==> src/rtl/fcl_rbus_fabric_if.sv <==
// RBUS fabric bundle: master-side request/response plus the fanned-out slave bus.
// The master modport is the environment side; the fabric connects through the slave modport.
interface fcl_rbus_fabric_if #(
  parameter int AW = 16,
  parameter int DW = 16,
  parameter int NS = 4
);
  logic [AW-1:0]    m_addr_in;
  logic [DW-1:0]    m_data_in;
  logic             m_read_in;
  logic             m_write_in;
  logic [DW-1:0]    m_data_out;
  logic             m_ack_out;
  logic             m_err_out;
  logic [NS-1:0]    s_sel_out;
  logic             s_read_out;
  logic             s_write_out;
  logic [AW-1:0]    s_addr_out;
  logic [DW-1:0]    s_data_out;
  logic [NS*DW-1:0] s_data_in;
  logic [NS-1:0]    s_ack_in;
  logic             busy_out;

  modport master (
    output m_addr_in, m_data_in, m_read_in, m_write_in, s_data_in, s_ack_in,
    input  m_data_out, m_ack_out, m_err_out, s_sel_out, s_read_out, s_write_out,
           s_addr_out, s_data_out, busy_out
  );

  modport slave (
    input  m_addr_in, m_data_in, m_read_in, m_write_in, s_data_in, s_ack_in,
    output m_data_out, m_ack_out, m_err_out, s_sel_out, s_read_out, s_write_out,
           s_addr_out, s_data_out, busy_out
  );
endinterface

==> src/rtl/fcl_rbus_fabric.sv <==
// RBUS interconnect: decodes master strobes to a slave window, an internal scratch/status
// bank or an unmapped error, and guards slave accesses with a per-transaction watchdog.
module fcl_rbus_fabric #(
  parameter int RBUS_ADDR_WIDTH = 16,
  parameter int RBUS_DATA_WIDTH = 16,
  parameter int NUM_SLAVES      = 4,
  parameter int SLAVE_WIN_BITS  = 12,
  parameter logic [RBUS_ADDR_WIDTH-1:0] SCRATCH_BASE = RBUS_ADDR_WIDTH'(16'hF000),
  parameter int SCRATCH_DEPTH   = 8,
  parameter int TIMEOUT_CYCLES  = 255
) (
  input logic              sys_clk_buf,
  input logic              sys_reset,
  fcl_rbus_fabric_if.slave bus
);
  localparam int AW = RBUS_ADDR_WIDTH;
  localparam int DW = RBUS_DATA_WIDTH;
  localparam int IW = AW - SLAVE_WIN_BITS;
  localparam int SW = (SCRATCH_DEPTH > 1) ? $clog2(SCRATCH_DEPTH) : 1;
  localparam logic [DW-1:0]         DEAD_WORD = DW'(16'hDEAD);
  localparam logic [15:0]           WD_LAST   = 16'(TIMEOUT_CYCLES - 1);
  localparam logic [NUM_SLAVES-1:0] SEL_ONE   = NUM_SLAVES'(1);

  typedef enum logic [1:0] {IDLE, SLAVE, RESP} state_t;

  state_t                 state_reg, state_next;
  logic [NUM_SLAVES-1:0]  sel_reg;
  logic                   s_read_reg, s_write_reg;
  logic [AW-1:0]          addr_reg;
  logic [DW-1:0]          wdata_reg, rdata_reg;
  logic                   err_reg;
  logic [15:0]            wd_reg;
  logic [7:0]             unmapped_cnt_reg, timeout_cnt_reg;
  logic [DW-1:0]          scratch_reg [SCRATCH_DEPTH];

  logic                   strobe, accept, hit_scr, hit_stat, hit_slv, ack_hit;
  logic [AW-1:0]          scr_off;
  logic [SW-1:0]          scr_idx;
  logic [IW-1:0]          slv_idx;
  logic [NUM_SLAVES-1:0]  slv_onehot;
  logic [DW-1:0]          status_word, local_rdata, slave_rdata, resp_data;
  logic                   resp_err, launch, um_event, to_event, scr_write, stat_clear;
  logic [DW-1:0]          masked_rdata [NUM_SLAVES];

  // Address decode; the internal window outranks the slave windows it overlaps.
  assign strobe      = bus.m_read_in | bus.m_write_in;
  assign accept      = (state_reg == IDLE) && strobe;
  assign scr_off     = bus.m_addr_in - SCRATCH_BASE;
  assign hit_scr     = scr_off < AW'(SCRATCH_DEPTH);
  assign hit_stat    = scr_off == AW'(SCRATCH_DEPTH);
  assign scr_idx     = scr_off[SW-1:0];
  assign slv_idx     = bus.m_addr_in[AW-1:SLAVE_WIN_BITS];
  assign hit_slv     = 32'(slv_idx) < 32'(NUM_SLAVES);
  assign slv_onehot  = SEL_ONE << slv_idx;
  assign status_word = DW'({unmapped_cnt_reg, timeout_cnt_reg});
  assign ack_hit     = |(bus.s_ack_in & sel_reg);
  assign scr_write   = accept && hit_scr && bus.m_write_in;
  assign stat_clear  = accept && hit_stat && bus.m_write_in;

  genvar gi;
  generate
    for (gi = 0; gi < NUM_SLAVES; gi++) begin : g_rd_mask
      assign masked_rdata[gi] = sel_reg[gi] ? bus.s_data_in[gi*DW +: DW] : '0;
    end
  endgenerate

  always_comb begin
    slave_rdata = '0;
    for (int i = 0; i < NUM_SLAVES; i++) slave_rdata = slave_rdata | masked_rdata[i];
  end

  // A combined write-read returns the value being written.
  always_comb begin
    local_rdata = '0;
    if (hit_scr) local_rdata = bus.m_write_in ? bus.m_data_in : scratch_reg[scr_idx];
    else         local_rdata = bus.m_write_in ? '0 : status_word;
  end

  always_comb begin
    state_next = state_reg;
    resp_data  = rdata_reg;
    resp_err   = err_reg;
    launch     = 1'b0;
    um_event   = 1'b0;
    to_event   = 1'b0;
    case (state_reg)
      IDLE: begin
        if (strobe) begin
          if (hit_scr || hit_stat) begin
            state_next = RESP;
            resp_data  = local_rdata;
            resp_err   = 1'b0;
          end else if (hit_slv) begin
            state_next = SLAVE;
            launch     = 1'b1;
          end else begin
            state_next = RESP;
            resp_data  = DEAD_WORD;
            resp_err   = 1'b1;
            um_event   = 1'b1;
          end
        end
      end
      SLAVE: begin
        // An ack in the final watchdog cycle beats the timeout.
        if (ack_hit) begin
          state_next = RESP;
          resp_data  = slave_rdata;
          resp_err   = 1'b0;
        end else if (wd_reg == WD_LAST) begin
          state_next = RESP;
          resp_data  = DEAD_WORD;
          resp_err   = 1'b1;
          to_event   = 1'b1;
        end
      end
      RESP:    state_next = IDLE;
      default: state_next = IDLE;
    endcase
  end

  always_ff @(posedge sys_clk_buf or posedge sys_reset) begin
    if (sys_reset) state_reg <= IDLE;
    else           state_reg <= state_next;
  end

  always_ff @(posedge sys_clk_buf or posedge sys_reset) begin
    if (sys_reset) begin
      sel_reg          <= '0;
      s_read_reg       <= 1'b0;
      s_write_reg      <= 1'b0;
      addr_reg         <= '0;
      wdata_reg        <= '0;
      rdata_reg        <= '0;
      err_reg          <= 1'b0;
      wd_reg           <= '0;
      unmapped_cnt_reg <= '0;
      timeout_cnt_reg  <= '0;
      for (int i = 0; i < SCRATCH_DEPTH; i++) scratch_reg[i] <= '0;
    end else begin
      s_read_reg  <= launch & bus.m_read_in;
      s_write_reg <= launch & bus.m_write_in;
      rdata_reg   <= resp_data;
      err_reg     <= resp_err;
      if (launch) begin
        addr_reg  <= bus.m_addr_in;
        wdata_reg <= bus.m_data_in;
        sel_reg   <= slv_onehot;
        wd_reg    <= '0;
      end else begin
        if (state_next != SLAVE) sel_reg <= '0;
        if (state_reg == SLAVE)  wd_reg  <= wd_reg + 16'd1;
      end
      if (scr_write) scratch_reg[scr_idx] <= bus.m_data_in;
      if (stat_clear) begin
        unmapped_cnt_reg <= '0;
        timeout_cnt_reg  <= '0;
      end else begin
        if (um_event && unmapped_cnt_reg != 8'hFF) unmapped_cnt_reg <= unmapped_cnt_reg + 8'd1;
        if (to_event && timeout_cnt_reg != 8'hFF)  timeout_cnt_reg  <= timeout_cnt_reg + 8'd1;
      end
    end
  end

  assign bus.m_ack_out   = (state_reg == RESP);
  assign bus.m_err_out   = (state_reg == RESP) && err_reg;
  assign bus.m_data_out  = (state_reg == RESP) ? rdata_reg : '0;
  assign bus.s_sel_out   = sel_reg;
  assign bus.s_read_out  = s_read_reg;
  assign bus.s_write_out = s_write_reg;
  assign bus.s_addr_out  = addr_reg;
  assign bus.s_data_out  = wdata_reg;
  assign bus.busy_out    = (state_reg != IDLE);
endmodule

==> src/flat_wrapper.sv <==
// flat-port wrapper written by rule: the top's interface ports become plain ports
module fcl_rbus_fabric_flat 
#(
  parameter int RBUS_ADDR_WIDTH = 16,
  parameter int RBUS_DATA_WIDTH = 16,
  parameter int NUM_SLAVES      = 4,
  parameter int SLAVE_WIN_BITS  = 12,
  parameter logic [RBUS_ADDR_WIDTH-1:0] SCRATCH_BASE = RBUS_ADDR_WIDTH'(16'hF000),
  parameter int SCRATCH_DEPTH   = 8,
  parameter int TIMEOUT_CYCLES  = 255
)
  (sys_clk_buf, sys_reset, bus_m_addr_in, bus_m_data_in, bus_m_read_in, bus_m_write_in, bus_s_data_in, bus_s_ack_in, bus_m_data_out, bus_m_ack_out, bus_m_err_out, bus_s_sel_out, bus_s_read_out, bus_s_write_out, bus_s_addr_out, bus_s_data_out, bus_busy_out);
  fcl_rbus_fabric_if #(.AW((16)), .DW((16)), .NS((4))) bus_i ();
  input logic sys_clk_buf;
  input logic sys_reset;
  input wire logic [$bits(bus_i.m_addr_in)-1:0] bus_m_addr_in;
  input wire logic [$bits(bus_i.m_data_in)-1:0] bus_m_data_in;
  input wire logic [$bits(bus_i.m_read_in)-1:0] bus_m_read_in;
  input wire logic [$bits(bus_i.m_write_in)-1:0] bus_m_write_in;
  input wire logic [$bits(bus_i.s_data_in)-1:0] bus_s_data_in;
  input wire logic [$bits(bus_i.s_ack_in)-1:0] bus_s_ack_in;
  output wire logic [$bits(bus_i.m_data_out)-1:0] bus_m_data_out;
  output wire logic [$bits(bus_i.m_ack_out)-1:0] bus_m_ack_out;
  output wire logic [$bits(bus_i.m_err_out)-1:0] bus_m_err_out;
  output wire logic [$bits(bus_i.s_sel_out)-1:0] bus_s_sel_out;
  output wire logic [$bits(bus_i.s_read_out)-1:0] bus_s_read_out;
  output wire logic [$bits(bus_i.s_write_out)-1:0] bus_s_write_out;
  output wire logic [$bits(bus_i.s_addr_out)-1:0] bus_s_addr_out;
  output wire logic [$bits(bus_i.s_data_out)-1:0] bus_s_data_out;
  output wire logic [$bits(bus_i.busy_out)-1:0] bus_busy_out;
  assign bus_i.m_addr_in = bus_m_addr_in;
  assign bus_i.m_data_in = bus_m_data_in;
  assign bus_i.m_read_in = bus_m_read_in;
  assign bus_i.m_write_in = bus_m_write_in;
  assign bus_i.s_data_in = bus_s_data_in;
  assign bus_i.s_ack_in = bus_s_ack_in;
  assign bus_m_data_out = bus_i.m_data_out;
  assign bus_m_ack_out = bus_i.m_ack_out;
  assign bus_m_err_out = bus_i.m_err_out;
  assign bus_s_sel_out = bus_i.s_sel_out;
  assign bus_s_read_out = bus_i.s_read_out;
  assign bus_s_write_out = bus_i.s_write_out;
  assign bus_s_addr_out = bus_i.s_addr_out;
  assign bus_s_data_out = bus_i.s_data_out;
  assign bus_busy_out = bus_i.busy_out;
  fcl_rbus_fabric #(.RBUS_ADDR_WIDTH(RBUS_ADDR_WIDTH), .RBUS_DATA_WIDTH(RBUS_DATA_WIDTH), .NUM_SLAVES(NUM_SLAVES), .SLAVE_WIN_BITS(SLAVE_WIN_BITS), .SCRATCH_BASE(SCRATCH_BASE), .SCRATCH_DEPTH(SCRATCH_DEPTH), .TIMEOUT_CYCLES(TIMEOUT_CYCLES)) u_core (.sys_clk_buf(sys_clk_buf), .sys_reset(sys_reset), .bus(bus_i));
endmodule
==> config.mk <==
export PLATFORM = ihp-sg13g2
export DESIGN_NAME = fcl_rbus_fabric_flat
export DESIGN_NICKNAME = d
export VERILOG_FILES = /design/src/rtl/fcl_rbus_fabric_if.sv /design/src/rtl/fcl_rbus_fabric.sv /design/src/flat_wrapper.sv
export SDC_FILE = /design/constraint.sdc
export NUM_CORES = 1
export LEC_CHECK = 0
export BUFFER_PORTS_ARGS = -buffer_cell sg13g2_buf_2
export CAP_MARGIN = 20
export CORE_ASPECT_RATIO = 0.8
export CORE_UTILIZATION = 52
export CTS_CLUSTER_DIAMETER = 30
export DETAILED_ROUTE_END_ITERATION = 6
export GPL_TIMING_DRIVEN = 0
export PLACE_DENSITY = 0.8
export SLEW_MARGIN = 20
export SYNTH_ARGS = -nofsm -noshare
export SYNTH_HDL_FRONTEND = slang
export SYNTH_SLANG_ARGS = --single-unit
==> constraint.sdc <==
create_clock -name sys_clk_buf -period 4.08 [get_ports sys_clk_buf]
set_input_delay 0.408 -clock sys_clk_buf [delete_from_list [all_inputs] [get_ports sys_clk_buf]]
set_output_delay 0.408 -clock sys_clk_buf [all_outputs]
set_load 0.02 [all_outputs]
==> results of run 1 <==
==> worst max path at each step <==
stage	to	slack, ns	cells after the start
final	u_core.scratch_reg[99]	1.86	10
after detailed placement	u_core.scratch_reg[99]	1.65	10
after floorplan	u_core.bus.s_addr_out[0]	1.60	1
after global placement	u_core.bus.s_data_out[10]	0.77	2
after CTS	u_core.scratch_reg[99]	1.95	10
after global routing	u_core.rdata_reg[9]	1.85	11
==> through the flow <==
stage	std cells	hold slack, ns
floorplan	926	0.270
global placement	1065	0.264
detailed placement	1167	0.268
CTS	1275	0.197
global route	1275	0.179
finish	1275	0.220
==> power by group <==
part           internal [W]  switching (W)
registers           0.00317      0.0000833
logic              0.000343       0.000493
clock network       0.00250       0.000938
total               0.00601        0.00151
==> critical path, cell delays in order <==
cell	delay, ns
buf_2	0.09
nor2b_2	0.12
nand4_1	0.28
nor4_2	0.34
nand2_2	0.19
nor2_1	0.13
buf_4	0.18
buf_8	0.10
buf_1	0.32
mux2_1	0.24
==> kinds of logic after synthesis <==
family,Yosys count,share of synthesized area [%]
flops,217,53.9
compound gates,158,8.17
simple gates,225,10.9
buf+inv,109,6.20
xor+xnor,22,1.62
mux,195,19.2
==> metal layers <==
metal   wire [µm]  part of all wire [%]
Metal4       1880                   3.9
Metal2      22200                    46
Metal3      23900                    50
Metal5        152                  0.32
==> cell usage in the layout (no fill, tap or decap), drive strengths merged <==
master,n
buf,407
xnor2,11
dfrbpq,217
mux4,12
and2,33
or3,3
or2,10
nor4,8
and4,5
nand2b,8
o21ai,50
nor2b,14
and3,2
a21oi,35
or4,3
nand3,25
a21o,4
nand3b,7
nor3,11
nor2,52
a22oi,58
a221oi,11
nand2,32
mux2,183
nand4,12
inv,51
xor2,11
==> final cells by class <==
class | count | share of cell area [%]
flip-flops and latches | 217 | 42.4
multi-input cells | 600 | 31.3
clock buffers | 82 | 12.7
repair buffers | 241 | 7.97
plain buffers | 84 | 4.33
clock inverters | 26 | 0.745
inverters | 25 | 0.549
==> flow_metrics.tcl, run 1 <==
set metrics [dict create \
    status "complete, no violations" \
    top_usage_layer "Metal2" \
    final_core_util_pct 68.0 \
    seqCellArea_um2 10600 \
    postCtsHoldBufs 0 \
    gp_congestion 0.618 \
    holdPathEnd "u_core.bus.s_write_out" \
    drv_fanout 0 \
    finalCriticalPeriod_ns 2.22 \
    dp_hpwl_um 36800 \
    min-delay-start "bus_m_addr_in[15]" \
    clock_skew_ns 0.0116 \
    drv_slew 0 \
    drt_iter0_drc 531 \
    start_util_pct 53.4 \
    syn_nets 1030 \
    yosysMostFrequentCell "dfrbpq_1" \
    pre_cts_ws_ns 1.65 \
    reg2reg_depth 9 \
    grt_util_metal4_pct 0.229 \
    syn2layout_area_growth_pct 27.3 \
    rr_endpoint "u_core.scratch_reg[99]" \
    htree_levels 3 \
    io_pins 161 \
    num_vias 8720 \
    track_usage_pct 11.8 \
    grt_util_metal2_pct 26.3 \
    hold-path-cell-count 2 \
    drc 0 \
    yosysWarnings 1 \
    num_rows 45 \
    nWellTaps 0 \
    numCtsBuffers 62 \
    multi_input_area_um2 7860 \
    peakVddDrop_mv 4.13 \
    rsz0062_at_grt "false" \
    crit_type "in2reg" \
    grt_overflow_total 0 \
    grt_pass1_vias 9174 \
    setup_viol 0 \
    ys_ff_latch 217 \
    synth.cells.most_frequent "dfrbpq_1 (217), mux2_1 (177), a22oi_1 (58), o21ai_1 (50), nor2_1 (47)" \
    firstDrtPassIters 5 \
    diodes 0 \
    maxSlewHeadroom_pct 81.7 \
    cts_buffer_depth 3 \
    finalSetupTns_ns 0 \
    netlist_area_um2 19700 \
    setup_slack_ns 1.86 \
    total_power_w 0.00753 \
    worstMarginPinSlew_ns 0.459 \
    nNetsFinal 1335 \
    wirelength_um 48200 \
    post-cts-setup-buffers 0 \
    end_kind "flop" \
    hold_viol_final 0 \
    synth_area_leader_cell "dfrbpq_1" \
    cts_tree "done" \
    cap_violations 0 \
    hp-class "in2reg" \
    synth_cell_types 39 \
    synth_flop_cell "dfrbpq_1" \
    die_x_um 253 \
    r2r_start "u_core.state_reg[0]" \
    via_per_inst 6.84 \
    cts_resized 0 \
    port_buffers 139 \
    p_leak_nw 975 \
    cp_max_fo 8 \
    grt_util_metal3_pct 21.0 \
    startpoint "bus_m_addr_in[12]" \
    drive_gt1_share_pct 24.7 \
    cts_sinks 217 \
    design_area_um2 25100 \
    antenna_left 0 \
    startpoint_type "input port" \
    clock-root-buffer "buf_8" \
    synth_top_area_share_pct 53.9 \
    reg2reg_slack_ns 2.02 \
    grt_antenna_before_repair 0 \
    critPathArrivalTime_ns 2.42 \
    fmax_ghz 0.451 \
    cp.required_ns 4.28 \
    fill_cells 1569 \
    seq_area_frac_synth_pct 53.9 \
    dieArea_um2 52900 \
    syn_area_per_cell_um2 21.3 \
    period_share_pct 54.3 \
    clk_pin_slew_ns 0.02 \
    die_h_um 209 \
    p_per_area_nw_per_um2 300 \
    clock_latency_ns 0.33 \
    synthTopCellsByArea "dfrbpq_1 (54%), mux2_1 (16%), a22oi_1 (3.2%), mux4_1 (2.3%), o21ai_1 (2.3%)" \
    grt_max_degree 9 \
    syn-instance-count 926 \
    wl_per_cell_um 37.8 \
    grt_pass1_wl_um 71100 \
    largest_register_ffs 128 \
    core_area_um2 36900 \
    placed_cell_area_um2 21700 \
]
No activity file was read; power rests on OpenSTA's default activity.
==> run 2: changes to the inputs <==
==> constraint.sdc (replaced) <==
create_clock -name sys_clk_buf -period 1.8 [get_ports sys_clk_buf]
set_input_delay 0.18 -clock sys_clk_buf [delete_from_list [all_inputs] [get_ports sys_clk_buf]]
set_output_delay 0.18 -clock sys_clk_buf [all_outputs]
set_load 0.02 [all_outputs]
==> flow_metrics.tcl, run 2 (synthesized netlist as in run 1, its figures left out) <==
set metrics [dict create \
    syn2layout_area_growth_pct 27.5 \
    cp.required_ns 2.00 \
    p_per_area_nw_per_um2 671 \
    setup_viol 0 \
    wl_metal2_um 21800 \
    layout_common_cells "dfrbpq_1 (217), mux2_1 (177), buf_2 (169)" \
    port_buffers 139 \
    worstMarginPinSlew_ns 0.431 \
    path_common_cell "buf_1" \
    cts_sinks 217 \
    peakVddDrop_mv 14.4 \
    slowest_delay_ns 0.38 \
    htree_levels 3 \
    largest_register_ffs 128 \
    drt_iter0_drc 541 \
    status "complete, no violations" \
    layout_commonest_cell "dfrbpq_1" \
    firstDrtPassIters 4 \
    wl_per_cell_um 37.5 \
    diodes 0 \
    critPathCapture "u_core.rdata_reg[12]" \
    num_rows 45 \
    rr_endpoint "u_core.scratch_reg[119]" \
    reg2reg_depth 10 \
    io_pins 161 \
    startpoint_type "input port" \
    cp_max_fo 8 \
    cp_slowest_cell "buf_1" \
    fmax_ghz 0.562 \
    maxSlewHeadroom_pct 82.8 \
    grt_pass1_vias 8971 \
    clk_pin_slew_ns 0.02 \
    placed_cell_area_um2 21700 \
    cap_violations 0 \
    numCtsBuffers 64 \
    end_kind "flop" \
    path_cells "buf_1 -> buf_2 -> buf_1 -> buf_2 -> buf_1 -> mux2_1 -> a22oi_1 -> nand3_1 -> a221oi_1 -> nor2_1" \
    num_vias 8799 \
    track_usage_pct 11.7 \
    clock_skew_ns 0.0125 \
    reg2reg_slack_ns 0.08 \
    dieArea_um2 52900 \
    die_h_um 209 \
    startpoint "bus_m_addr_in[1]" \
    finalCriticalPeriod_ns 1.78 \
    cts_buffer_depth 3 \
    nWellTaps 0 \
    crit_type "in2reg" \
    clock_latency_ns 0.33 \
    core_area_um2 36900 \
    design_area_um2 25100 \
    nNetsFinal 1346 \
    clock-root-buffer "buf_8" \
    drv_fanout 0 \
    dp.cells 1167 \
    wirelength_um 48100 \
    die_x_um 253 \
    gp_congestion 0.609 \
    layout.cells.non_filler 1281 \
    grt_max_degree 9 \
    antenna_left 0 \
    hold_slack_ns 0.0599 \
    grt_antenna_before_repair 0 \
    drv_slew 0 \
    via_per_inst 6.87 \
    start_util_pct 53.4 \
    r2r_start "u_core.state_reg[1]" \
    cts_tree "done" \
    drive_gt1_share_pct 25.8 \
    grt_pass1_wl_um 70600 \
    hp-class "in2reg" \
    wl_metal3_um 23900 \
    period_share_pct 98.8 \
    hold_viol_final 0 \
    wl_metal4_um 2340 \
    min-delay-start "bus_m_data_in[9]" \
    dp_hpwl_um 36500 \
    critPathArrivalTime_ns 1.98 \
    p_leak_nw 974 \
    drc 0 \
    grt_overflow_total 0 \
]
[run 2: cell count changes in the layout (fill, tap and decap cells not counted), sizes merged]
cell,delta
dlygate4sd3,+3
buf,+3
[run 2: cell type report]
class | instances | area, µm²
Buffer | 84 | 1090
Clock buffer | 79 | 3080
Clock inverter | 26 | 198
Fill cell | 1557 | 11800
Inverter | 25 | 143
Multi-Input combinational cell | 600 | 7860
Sequential cell | 217 | 10600
Timing Repair Buffer | 250 | 2120
[run 2: what timing repair did]
action,CTS,global route
setup endpoints to repair,48,77
gates cloned,0,0
gates resized for setup,9,10
setup buffers,1,5
hold endpoints to repair,1,1
hold buffers,2,1
pin swaps,1,4
[run 2: critical path, delay by kind of cell]
family / cells / cell delay, ns
buf+inv: 5 / 1.03
mux: 1 / 0.25
simple gates: 2 / 0.18
compound gates: 2 / 0.36
[run 2: through the flow]
step | setup slack, ns | TNS (ns) | utilization (%) | total power (W)
after detailed placement | -0.336 | -20.13 | 58.9 | 0.00927
final | 0.0217 | 0 | 68.1 | 0.0169
after global placement | -0.0672 | -4.03 | 56.8 | 0.00917
after CTS | 0.0253 | 0 | 67.9 | 0.0168
after floorplan | 0.450 | 0 | - | 0.00845
after global routing | -0.00755 | -0.0230 | 68.1 | 0.0172
[run 2: worst min-delay path by stage]
stage,to,depth (start not counted)
detailed placement,u_core.bus.s_addr_out[14],1
floorplan,u_core.bus.s_write_out,1
global route,u_core.bus.s_addr_out[11],2
CTS,u_core.bus.s_read_out,2
global placement,u_core.bus.s_addr_out[15],1
finish,u_core.scratch_reg[41],2
[run 2: where the power goes]
group          internal, W  switching, W
Clock              0.00548       0.00209
Combinational     0.000798       0.00112
Sequential         0.00718      0.000189
[run 2: per-layer routing]
metal,track usage (%),up-vias,part of all wire [%]
Metal1,-,4180,-
Metal2,26.3,4279,45
Metal3,20.6,326,50
Metal4,0.294,14,4.9
Metal5,0,-,0.10
==> run 3: changes to the inputs <==
--- a/config.mk
+++ b/config.mk
@@ -7,7 +7,6 @@
 export LEC_CHECK = 0
 export BUFFER_PORTS_ARGS = -buffer_cell sg13g2_buf_2
 export CAP_MARGIN = 20
-export CORE_ASPECT_RATIO = 0.8
 export CORE_UTILIZATION = 52
 export CTS_CLUSTER_DIAMETER = 30
 export DETAILED_ROUTE_END_ITERATION = 6
==> flow_metrics.tcl, run 3 (synthesized netlist as in run 1, its figures left out) <==
set metrics [dict create \
    core_area_um2 37500 \
    wl_metal2_um 24300 \
    drv_slew 0 \
    peakVddDrop_mv 19.8 \
    pre_cts_ws_ns -0.380 \
    syn2layout_area_growth_pct 27.9 \
    gp_congestion 0.487 \
    reg2reg_slack_ns 0.009 \
    r2r_start "u_core.state_reg[0]" \
    design_area_um2 25200 \
    cts_tree "done" \
    cp.required_ns 2.00 \
    p_int_w 0.0136 \
    maxSlewHeadroom_pct 82.5 \
    diodes 0 \
    status "complete, no violations" \
    drc 0 \
    nWellTaps 0 \
    via_per_inst 6.95 \
    num_rows 51 \
    die_h_um 230 \
    hold_viol_final 0 \
    cts_buffer_depth 3 \
    finalCriticalPeriod_ns 1.79 \
    die_x_um 230 \
    worstMarginPinSlew_ns 0.438 \
    port_buffers 139 \
    seq_power_share_pct 43.4 \
    setup_slack_ns 0.00897 \
    drive_gt1_share_pct 25.3 \
    track_usage_pct 11.8 \
    clock-root-buffer "buf_8" \
    p_per_area_nw_per_um2 674 \
    grt_max_degree 9 \
    power.switching_w 0.00342 \
    end_kind "flop" \
    layout_common_cells "dfrbpq_1 (217), mux2_1 (177), buf_2 (162)" \
    p_leak_nw 1010 \
    firstDrtPassIters 4 \
    rr_endpoint "u_core.scratch_reg[19]" \
    grt_antenna_before_repair 0 \
    reg2reg_depth 10 \
    min-delay-start "bus_m_addr_in[7]" \
    wl_per_cell_um 37.6 \
    dp_hpwl_um 36100 \
    grt_pass1_wl_um 70000 \
    numCtsBuffers 65 \
    dieArea_um2 52800 \
    grt_overflow_total 0 \
    grt_pass1_vias 9077 \
    fill_cells 1586 \
    num_vias 8916 \
    largest_register_ffs 128 \
    p_comb_share_pct 11.4 \
    clockPowerShare_pct 45.2 \
    setup_viol 0 \
    crit_type "reg2reg" \
    hp-class "in2reg" \
    holdPathEnd "u_core.bus.s_addr_out[7]" \
    drv_fanout 0 \
    htree_levels 3 \
    cts_sinks 217 \
    placed_cell_area_um2 21700 \
    clock_skew_ns 0.0138 \
    wirelength_um 48200 \
    clock_latency_ns 0.33 \
    hold-path-cell-count 2 \
    cp_max_fo 8 \
    drt_iter0_drc 730 \
    io_pins 161 \
    startpoint_type "flop" \
    nNetsFinal 1346 \
    period_share_pct 99.5 \
    wl_metal3_um 21300 \
    swShare_pct 20.1 \
    start_util_pct 52.6 \
    clk_pin_slew_ns 0.03 \
    critPathArrivalTime_ns 1.99 \
    antenna_left 0 \
    layout_commonest_cell "dfrbpq_1" \
    fmax_ghz 0.558 \
    cap_violations 0 \
    wl_metal4_um 2530 \
]
==> run 3: cell count changes in the layout (fill, tap and decap cells not counted), sizes merged <==
cell         change
buf              -1
dlygate4sd3      +1
inv              +2
==> run 3: how the worst max path moves through the flow <==
stage	depth (start not counted)	slack (ns)	from	to
after floorplan	8	0.45	bus_m_addr_in[13]	u_core.scratch_reg[17]
after global placement	2	-0.05	sys_reset	u_core.bus.s_sel_out[1]
after detailed placement	12	-0.38	u_core.bus.s_sel_out[0]	u_core.rdata_reg[9]
after CTS	9	0.005	u_core.state_reg[0]	u_core.scratch_reg[120]
after global routing	10	-0.04	u_core.state_reg[1]	u_core.scratch_reg[21]
final	10	0.009	u_core.state_reg[0]	u_core.scratch_reg[19]
==> run 3: timing repair <==
item                                    CTS  global route
resized for setup                        12            12
pin swaps                                 1             6
endpoints found under the setup margin   45            51
setup buffers                             1             5
endpoints found under the hold margin     2             1
hold buffers                              3             1
==> run 3: area by class of cell <==
cell class | instances | area, µm² | share of cell area [%]
Timing Repair Buffer | 249 | 2150 | 8.53
Inverter | 25 | 147 | 0.583
Sequential cell | 217 | 10600 | 42.2
Multi-Input combinational cell | 600 | 7860 | 31.2
Clock inverter | 28 | 191 | 0.755
Buffer | 84 | 1090 | 4.31
Clock buffer | 80 | 3150 | 12.5
==> run 3: power groups by stage <==
| stage | sequential (W) | combinational [W] | clock [W] |
|---|---|---|---|
| 6_report | 0.00737 | 0.00194 | 0.00768 |
| 5_1_grt | 0.00741 | 0.00206 | 0.00789 |
| 4_1_cts | 0.00737 | 0.00192 | 0.00767 |
| 3_5_place_dp | 0.00741 | 0.00187 | 0 |
| 3_3_place_gp | 0.00741 | 0.00176 | 0 |
| 2_1_floorplan | 0.00757 | 0.000879 | 0 |
==> run 3: per-layer routing <==
| layer | part of all wire, % | vias up | global-route usage [%] |
|---|---|---|---|
| Metal1 | - | 4188 | - |
| Metal2 | 50 | 4370 | 29.1 |
| Metal3 | 44 | 356 | 18.5 |
| Metal4 | 5.3 | 2 | 0.571 |
| Metal5 | 0.0021 | - | 0 |
==> run 3: worst max-delay path, cell delays in order (launching register included) <==
cell and delay [ns]:
dfrbpq_1 0.18, nor2_1 0.14, nand2_2 0.15, nor4_2 0.26, nor2b_2 0.22, buf_1 0.12
nand2_2 0.07, buf_8 0.12, buf_16 0.08, buf_2 0.16, mux2_1 0.17
==> run 3: stage by stage <==
| stage | setup TNS [ns] | utilization (%) | std cells | power, W | hold WS [ns] |
|---|---|---|---|---|---|
| 2_1_floorplan | 0 | - | 926 | 0.00845 | 0.238 |
| 3_3_place_gp | -1.71 | 56.0 | 1065 | 0.00917 | 0.263 |
| 3_5_place_dp | -20.21 | 57.9 | 1165 | 0.00928 | 0.264 |
| 4_1_cts | 0 | 67.0 | 1277 | 0.0170 | 0.00308 |
| 5_1_grt | -0.473 | 67.3 | 1283 | 0.0174 | 0.0271 |
| 6_report | 0 | 67.3 | 1283 | 0.0170 | 0.0568 |
